$ cat config.mk
export PLATFORM = ihp-sg13g2
export DESIGN_NAME = transport_packetizer_flat
export DESIGN_NICKNAME = d
export VERILOG_FILES = /design/src/rtl/transport_packetizer_if.sv /design/src/rtl/transport_packetizer.sv /design/src/flat_wrapper.sv
export SDC_FILE = /design/constraint.sdc
export NUM_CORES = 1
export LEC_CHECK = 0
export BUFFER_PORTS_ARGS = -buffer_cell sg13g2_buf_2
export CAP_MARGIN = 20
export CORE_ASPECT_RATIO = 0.5
export CORE_MARGIN = 20
export CORE_UTILIZATION = 35
export CTS_CLUSTER_DIAMETER = 60
export DETAILED_ROUTE_END_ITERATION = 16
export SLEW_MARGIN = 20
export SYNTH_ARGS = -nofsm -noshare
export SYNTH_HDL_FRONTEND = slang
export SYNTH_SLANG_ARGS = --single-unit
$ cat constraint.sdc
create_clock -name clk -period 5.3 [get_ports clk]
set_clock_uncertainty 0.05 [all_clocks]
set_input_delay 1.06 -clock clk [delete_from_list [all_inputs] [get_ports clk]]
set_output_delay 1.06 -clock clk [all_outputs]
set_load 0.02 [all_outputs]
$ cat src/rtl/transport_packetizer_if.sv
// Word-in / byte-out stream bundle for the transport packetizer.
// master drives words and flow control, slave is the packetizer.
interface transport_packetizer_if #(
    parameter int SAMPLE_BYTES = 2
);
    logic                      in_valid;
    logic [1:0]                in_type;
    logic [8*SAMPLE_BYTES-1:0] in_data;
    logic                      in_ready;
    logic                      flush;
    logic                      send_en;
    logic                      out_ready;
    logic                      out_valid;
    logic                      out_sop;
    logic                      out_eop;
    logic [7:0]                out_data;

    modport master (
        output in_valid, in_type, in_data, flush, send_en, out_ready,
        input  in_ready, out_valid, out_sop, out_eop, out_data
    );

    modport slave (
        input  in_valid, in_type, in_data, flush, send_en, out_ready,
        output in_ready, out_valid, out_sop, out_eop, out_data
    );
endinterface

$ cat src/rtl/transport_packetizer.sv
// Packs control/audio words into fixed-size checksummed packets
// and streams them out of a byte FIFO one whole packet at a time.
module transport_packetizer #(
    parameter int PKT_BYTES    = 16,
    parameter int SAMPLE_BYTES = 2,
    parameter int FIFO_DEPTH   = 64
) (
    input  logic clk,
    input  logic reset,
    transport_packetizer_if.slave bus,
    output logic busy,
    output logic [$clog2(FIFO_DEPTH/PKT_BYTES):0] pkt_count
);
    localparam int PAYLOAD = PKT_BYTES - 2;
    localparam int AW = $clog2(FIFO_DEPTH);
    localparam int IW = $clog2(PKT_BYTES);
    localparam int SW = $clog2(SAMPLE_BYTES + 1);
    localparam int WW = 8 * SAMPLE_BYTES;
    localparam int CW = $clog2(FIFO_DEPTH / PKT_BYTES) + 1;

    localparam logic [IW-1:0] PAY_LAST = IW'(PAYLOAD - 1);
    localparam logic [IW-1:0] PKT_LAST = IW'(PKT_BYTES - 1);
    localparam logic [SW-1:0] SMP_LAST = SW'(SAMPLE_BYTES - 1);
    localparam logic [AW:0]   USED_MAX = (AW+1)'(FIFO_DEPTH - PKT_BYTES);
    localparam logic [1:0]    T_CTRL   = 2'b01;
    localparam logic [1:0]    T_AUDIO  = 2'b10;

    typedef enum logic [2:0] {
        IDLE, HDR, SER, COLLECT, PAD, CKSUM
    } state_t;

    state_t        state;
    logic [1:0]    ptype;
    logic [WW-1:0] word;
    logic [SW-1:0] sidx;
    logic [IW-1:0] pidx;
    logic [5:0]    seq;
    logic [7:0]    csum;

    logic [7:0]    mem [FIFO_DEPTH];
    logic [AW:0]   wr_ptr;
    logic [AW:0]   rd_ptr;
    logic [AW:0]   used;
    logic          sending;
    logic [IW-1:0] oidx;

    logic          wr_en;
    logic [7:0]    wr_byte;
    logic          take;
    logic          room;
    logic          close;
    logic          pop_eop;

    assign used    = wr_ptr - rd_ptr;
    assign room    = used <= USED_MAX;
    assign busy    = state != IDLE;
    assign take    = bus.in_valid && bus.in_ready;
    assign close   = state == CKSUM;
    assign pop_eop = sending && bus.out_ready && oidx == PKT_LAST;

    // A packet is only begun with a full packet of space reserved.
    always_comb begin
        bus.in_ready = 1'b0;
        if (!reset) begin
            case (state)
                IDLE:    bus.in_ready = room;
                COLLECT: bus.in_ready = bus.in_type == T_AUDIO;
                default: bus.in_ready = 1'b0;
            endcase
        end
    end

    always_comb begin
        wr_en   = 1'b0;
        wr_byte = 8'h00;
        case (state)
            HDR: begin
                wr_en   = 1'b1;
                wr_byte = {ptype, seq};
            end
            SER: begin
                wr_en   = 1'b1;
                wr_byte = word[WW-1 -: 8];
            end
            PAD:     wr_en = 1'b1;
            CKSUM: begin
                wr_en   = 1'b1;
                wr_byte = csum;
            end
            default: wr_en = 1'b0;
        endcase
    end

    always_ff @(posedge clk) begin
        if (reset) begin
            state <= IDLE;
            ptype <= 2'b00;
            word  <= '0;
            sidx  <= '0;
            pidx  <= '0;
            seq   <= 6'd0;
            csum  <= 8'h00;
        end else begin
            case (state)
                IDLE: begin
                    if (take && (bus.in_type == T_CTRL ||
                                 bus.in_type == T_AUDIO)) begin
                        ptype <= bus.in_type;
                        word  <= bus.in_data;
                        state <= HDR;
                    end
                end
                HDR: begin
                    csum  <= wr_byte;
                    pidx  <= '0;
                    sidx  <= '0;
                    state <= SER;
                end
                SER: begin
                    csum <= csum ^ wr_byte;
                    word <= word << 8;
                    pidx <= pidx + IW'(1);
                    sidx <= sidx + SW'(1);
                    if (pidx == PAY_LAST)
                        state <= CKSUM;
                    else if (sidx == SMP_LAST)
                        state <= (ptype == T_CTRL) ? PAD : COLLECT;
                end
                COLLECT: begin
                    if (take) begin
                        word  <= bus.in_data;
                        sidx  <= '0;
                        state <= SER;
                    end else if (bus.flush) begin
                        state <= PAD;
                    end
                end
                PAD: begin
                    pidx <= pidx + IW'(1);
                    if (pidx == PAY_LAST)
                        state <= CKSUM;
                end
                CKSUM: begin
                    seq   <= seq + 6'd1;
                    state <= IDLE;
                end
                default: state <= IDLE;
            endcase
        end
    end

    always_ff @(posedge clk) begin
        if (wr_en)
            mem[wr_ptr[AW-1:0]] <= wr_byte;
    end

    always_ff @(posedge clk) begin
        if (reset) begin
            wr_ptr    <= '0;
            rd_ptr    <= '0;
            sending   <= 1'b0;
            oidx      <= '0;
            pkt_count <= '0;
        end else begin
            if (wr_en)
                wr_ptr <= wr_ptr + (AW+1)'(1);
            if (!sending) begin
                oidx <= '0;
                if (pkt_count != '0 && bus.send_en)
                    sending <= 1'b1;
            end else if (bus.out_ready) begin
                rd_ptr <= rd_ptr + (AW+1)'(1);
                oidx   <= oidx + IW'(1);
                if (oidx == PKT_LAST)
                    sending <= 1'b0;
            end
            case ({close, pop_eop})
                2'b10:   pkt_count <= pkt_count + CW'(1);
                2'b01:   pkt_count <= pkt_count - CW'(1);
                default: pkt_count <= pkt_count;
            endcase
        end
    end

    assign bus.out_valid = sending;
    assign bus.out_sop   = sending && oidx == '0;
    assign bus.out_eop   = sending && oidx == PKT_LAST;
    assign bus.out_data  = sending ? mem[rd_ptr[AW-1:0]] : 8'h00;
endmodule

$ cat src/flat_wrapper.sv
// flat-port wrapper written by rule: the top's interface ports become plain ports
module transport_packetizer_flat 
#(
    parameter int PKT_BYTES    = 16,
    parameter int SAMPLE_BYTES = 2,
    parameter int FIFO_DEPTH   = 64
)
  (clk, reset, busy, pkt_count, bus_in_valid, bus_in_type, bus_in_data, bus_flush, bus_send_en, bus_out_ready, bus_in_ready, bus_out_valid, bus_out_sop, bus_out_eop, bus_out_data);
  transport_packetizer_if #(.SAMPLE_BYTES(SAMPLE_BYTES)) bus_i ();
  input  logic clk;
  input  logic reset;
  output logic busy;
  output logic [$clog2(FIFO_DEPTH/PKT_BYTES):0] pkt_count;
  input wire logic [$bits(bus_i.in_valid)-1:0] bus_in_valid;
  input wire logic [$bits(bus_i.in_type)-1:0] bus_in_type;
  input wire logic [$bits(bus_i.in_data)-1:0] bus_in_data;
  input wire logic [$bits(bus_i.flush)-1:0] bus_flush;
  input wire logic [$bits(bus_i.send_en)-1:0] bus_send_en;
  input wire logic [$bits(bus_i.out_ready)-1:0] bus_out_ready;
  output wire logic [$bits(bus_i.in_ready)-1:0] bus_in_ready;
  output wire logic [$bits(bus_i.out_valid)-1:0] bus_out_valid;
  output wire logic [$bits(bus_i.out_sop)-1:0] bus_out_sop;
  output wire logic [$bits(bus_i.out_eop)-1:0] bus_out_eop;
  output wire logic [$bits(bus_i.out_data)-1:0] bus_out_data;
  assign bus_i.in_valid = bus_in_valid;
  assign bus_i.in_type = bus_in_type;
  assign bus_i.in_data = bus_in_data;
  assign bus_i.flush = bus_flush;
  assign bus_i.send_en = bus_send_en;
  assign bus_i.out_ready = bus_out_ready;
  assign bus_in_ready = bus_i.in_ready;
  assign bus_out_valid = bus_i.out_valid;
  assign bus_out_sop = bus_i.out_sop;
  assign bus_out_eop = bus_i.out_eop;
  assign bus_out_data = bus_i.out_data;
  transport_packetizer #(.PKT_BYTES(PKT_BYTES), .SAMPLE_BYTES(SAMPLE_BYTES), .FIFO_DEPTH(FIFO_DEPTH)) u_core (.clk(clk), .reset(reset), .bus(bus_i), .busy(busy), .pkt_count(pkt_count));
endmodule
* Word level (Yosys, flattened, before mapping)
Memories as Yosys holds them, arrays and structs flattened. A register that Yosys moved wholly into a read port is not among the register bits.
Cells that the tools add are included.
** Operators by class
- Add/sub/neg operators :: 9
- Bitwise gates (word level) :: 2
- Reduce and logical (&&, ||, !) cells :: 25
- Magnitude comparators :: 1
- Muxes and demuxes :: 29
- Equality and inequality tests :: 18
** Operator list (count)
- $pmux 16 s3 :: 1
- $mux 16 :: 2
- $pmux 8 s3 :: 1
- $mux 3 :: 7
- $pmux 8 s2 :: 1
- $pmux 3 s5 :: 1
- $add 7x1->7 const B :: 2
- $mux 6 :: 2
- $reduce_bool 3->1 :: 4
- $add 4x1->4 const B :: 2
- $eq 2x1->1 const B :: 4
- $eq 4x4->1 const B :: 2
- $mux 1 :: 8
- $mux 8 :: 1
- $pmux 4 s2 :: 1
- $xor 8x8->8 :: 1
- $le 7x6->1 const B :: 1
- $logic_and 1x1->1 :: 7
- $sub 7x7->7 :: 1
- $add 6x1->6 const B :: 1
- $eq 3x2->1 const B :: 2
- $eq 3x3->1 const B :: 2
- $ne 2x1->1 const B :: 3
- $pmux 2 s3 :: 1
- 20 further kinds :: 26
** Word-level totals
- Memories kept :: 1
- Flip-flop bits (word level) :: 63
- Logic and storage cells :: 97
- Memory bits (writable) :: 512
** Memories
- u_core.mem :: depth 64, width 8, rd ports 1, clocked after Yosys merged registers in 1, write ports 1, line transport_packetizer.sv:40 : logic [7:0] mem [FIFO_DEPTH];

* Depth between registers and ports, before layout
- Word-level depth :: 8
- Mapped depth :: 12
- Mapped depth without buffers :: 7

* Worst setup path before layout
Ideal clock, no wire load.
- Path kind :: input -> output
- From :: input port bus_in_type[0]
- To :: output port bus_in_ready
- Buffers on the path :: 1
- Stages on the path :: 4
- Data arrival time :: 1.517 ns
- Path slack :: 2.673 ns
- Required time :: 4.190 ns
- Path through :: buf_1 > nor2b_1 > nand3_1 > a21oi_1
** On the way
- Longest elaborated chain between the ends :: 3
** Ends and longest elaborated chain
- start, declared :: line flat_wrapper.sv:15 : input wire logic [$bits(bus_i.in_type)-1:0] bus_in_type;
- $eq 2x2->1 :: line transport_packetizer.sv:67 : COLLECT: bus.in_ready = bus.in_type == T_AUDIO;
- $pmux 1 s2 :: line transport_packetizer.sv:65 : case (state)
- $mux 1 :: line transport_packetizer.sv:64 : if (!reset) begin
- end, declared :: line flat_wrapper.sv:20 : output wire logic [$bits(bus_i.in_ready)-1:0] bus_in_ready;
Every way passes these cells.

==> impl_metrics.json <==
{
  "status": "finished with violations",
  "violations": "fanout limit",
  "fin_area_um2": 59100,
  "cts_tree": "done",
  "hold_path_depth": 2,
  "peakVddDrop_mv": 6.49,
  "fanout_violations": 1,
  "row_count": 71,
  "drtIter0Drc": 894,
  "routedLengthmetal2_um": 50300,
  "p_sw_share_pct": 15.2,
  "cts_inserted_buffers": 92,
  "tns_ns": 0,
  "yosysSeqAreaShare_pct": 55.0,
  "ctsResizeCount": 0,
  "path_common_cell": "buf_1",
  "period_minus_slack_ns": 3.91,
  "drt_first_pass_iters": 5,
  "placed_area_um2": 54500,
  "start_util_pct": 35.5,
  "ys_seq_elements": 581,
  "power_density_nw_per_um2": 180,
  "yosys_warnings": 1,
  "setup_ws_ns": 1.39,
  "arrival_ns": 2.80,
  "reg2reg_depth": 9,
  "die_w_um": 584,
  "fmax_mhz": 256,
  "maxSlewHeadroom_pct": 75.1,
  "layout_worst_path_cycle_share_pct": 73.8,
  "path_clk_slew_ns": 0.02,
  "vias_per_cell": 5.99,
  "combPwrFrac_pct": 3.7,
  "drv_slew": 0,
  "antennaDiodeCount": 0,
  "design.die.area_um2": 182000,
  "h-tree-depth": 4,
  "globalplace.congestion": 0.463,
  "grt_setup_unrepaired": "no",
  "ys_types": 37,
  "critPathMaxStageDelay_ns": 0.39,
  "topRoutingLayerUsed": "Metal5",
  "netlist_top_cells_count": "581 x dfrbpq_1, 367 x nor2_1, 334 x a21oi_1",
  "syn_to_final_growth_pct": 14.1,
  "power.leakage_nw": 5770,
  "grt-ovfl-total": 0,
  "place_hpwl_um": 72800,
  "antenna_found_initial": 0,
  "cp-start-kind": "flip-flop",
  "cp_cell_sequence": "buf_1, buf_1, buf_1, mux4_1, mux4_1, mux2_1, nand2_1, o21ai_1, buf_2",
  "grtUsageTotal_pct": 6.56,
  "drive_above_1_share_pct": 5.39,
  "grt_pass1_vias": 20400,
  "yosys-top-cells-area": "dfrbpq_1 55%, mux4_1 12%, a21oi_1 5.9%, nor2_1 5.1%, o21ai_1 4.3%",
  "cts_setup_buffers": 0,
  "port_buffers": 39,
  "dp_slack_ns": 1.74,
  "coreArea_um2": 146000,
  "synth_ff_type": "dfrbpq_1",
  "hold_viol_final": 0,
  "cts_root_buf": "buf_16",
  "synth_top_cell_by_area": "dfrbpq_1",
  "post_drt_wl_per_cell_um": 28.5,
  "synth_top_area_share_pct": 55.0,
  "p_clk_share_pct": 38.2,
  "clock_latency_ns": 0.33,
  "nNetsFinal": 3295,
  "cp_slowest_cell": "dfrbpq_1",
  "routed-wl-metal4_um": 1530,
  "path_max_fanout": 8,
  "wl_metal3_um": 41500,
  "clock-sinks": 581,
  "cp.required_ns": 4.19,
  "critical_path_class": "flip-flop to output port",
  "grt_pass1_wl_um": 144000,
  "p_int_mw": 9.01,
  "syn_area_um2": 51800,
  "maxCapViolCount": 0,
  "hold_path_class": "flip-flop to flip-flop",
  "cts_buffer_depth": 3,
  "die_h_um": 312,
  "endpoint_kind": "output port",
  "cts_hold_buf": 0,
  "antenna_left": 0,
  "grt_max_degree": 17,
  "syn_avg_cell_area_um2": 20.2,
  "tightest_slew_ns": 0.624,
  "synth_most_common_cell": "dfrbpq_1",
  "seqPwrFrac_pct": 58.2,
  "syn_inst": 2564,
  "num_vias": 19700,
  "finalSetupViolCount": 0,
  "well_tap_count": 0,
  "wl_um": 93400,
  "switching_power_mw": 1.61,
  "io_pins": 40,
  "drc": 0
}
power groups by stage:
| stage | sequential (mW) | clock (mW) | combinational [mW] |
|---|---|---|---|
| global route | 6.19 | 4.25 | 0.434 |
| CTS | 6.18 | 4.09 | 0.383 |
| detailed placement | 6.23 | 0 | 0.381 |
| global placement | 6.23 | 0 | 0.369 |
| floorplan | 6.20 | 0 | 0.311 |
| finish | 6.18 | 4.06 | 0.390 |
cell usage in the layout, fill, tap and decap left out, types with 14 or more instances in the layout:
cell      synthesis  routed
nor3_1           15      15
dfrbpq_1        581     581
buf_16            1      99
mux2_1           26      26
a21oi_1         334     334
a22oi_1          15      15
inv_1            13      16
buf_1           119     289
a221oi_1         14      14
o21ai_1         247     247
nor2_1          367     367
nor2_2           22      22
mux4_1          161     161
nand2_1         287     287
nor2b_1          52      52
and2_1           29      29
buf_2            43      41
tiehi             1     581
xnor2_1          16      16
final timing paths:
kind                            slack [ns]                          from                          end
worst max-delay path                  1.39                     flip-flop              bus_out_data[4]
worst min-delay path                  0.23   u_core.mem[20][1]$_DFFE_PP_  u_core.mem[20][1]$_DFFE_PP_
worst max register to register        2.82  u_core.state[0]$_SDFFE_PP0P_  u_core.mem[44][4]$_DFFE_PP_
worst min register to register        0.23   u_core.mem[20][1]$_DFFE_PP_  u_core.mem[20][1]$_DFFE_PP_
logic make-up (layout without fill, tap and decap cells):
logic type,Yosys count,after routing,share of synthesized area (%)
simple gates,838,838,12.7
buf+inv,312,449,7.73
other cells,1,581,0.0140
xor+xnor,29,29,0.813
mux,187,187,12.8
compound gates,616,616,11.0
flops,581,581,55.0
registers in the layout (all words and copies together) (netlist names), named ones only:
signal and flops:
u_core.mem 512, u_core.word 16, u_core.csum 8, u_core.rd_ptr 7, u_core.wr_ptr 7, u_core.seq 6, u_core.oidx 4, u_core.pidx 4
u_core.pkt_count 3, u_core.state 3, u_core.ptype 2, u_core.sidx 2, u_core.bus.out_valid 1
metal layers:
metal   GRT usage [%]  vias to the layer above
Metal1              -                    10300
Metal2           16.0                     9107
Metal3           10.6                      258
Metal4         0.0592                        6
Metal5         0.0257                        -
stage by stage:
| stage | cells | total power, mW | utilization [%] | hold WS, ns |
|---|---|---|---|---|
| floorplan | 3144 | 6.51 | - | 0.212 |
| global placement | 3177 | 6.60 | 37.4 | 0.221 |
| detailed placement | 3177 | 6.61 | 37.4 | 0.225 |
| CTS | 3281 | 10.7 | 40.5 | 0.232 |
| global route | 3281 | 10.9 | 40.5 | 0.244 |
| finish | 3281 | 10.6 | 40.5 | 0.232 |
layout make-up:
class | count | area (um^2)
fillers | 8563 | 86800
flip-flops and latches | 581 | 28500
multi-input cells | 1670 | 19300
clock buffers | 99 | 4490
tie cells | 581 | 4220
repair buffers | 331 | 2480
inverters | 14 | 78.0
clock inverters | 5 | 34.5
worst max-delay path, delay by kind of cell, from the launching register on:
family,cells,cell delay (ns)
compound gates,1,0.11
buf+inv,4,1.17
flops,1,0.39
mux,3,0.70
simple gates,1,0.10
No activity file was read; power rests on OpenSTA's default activity.
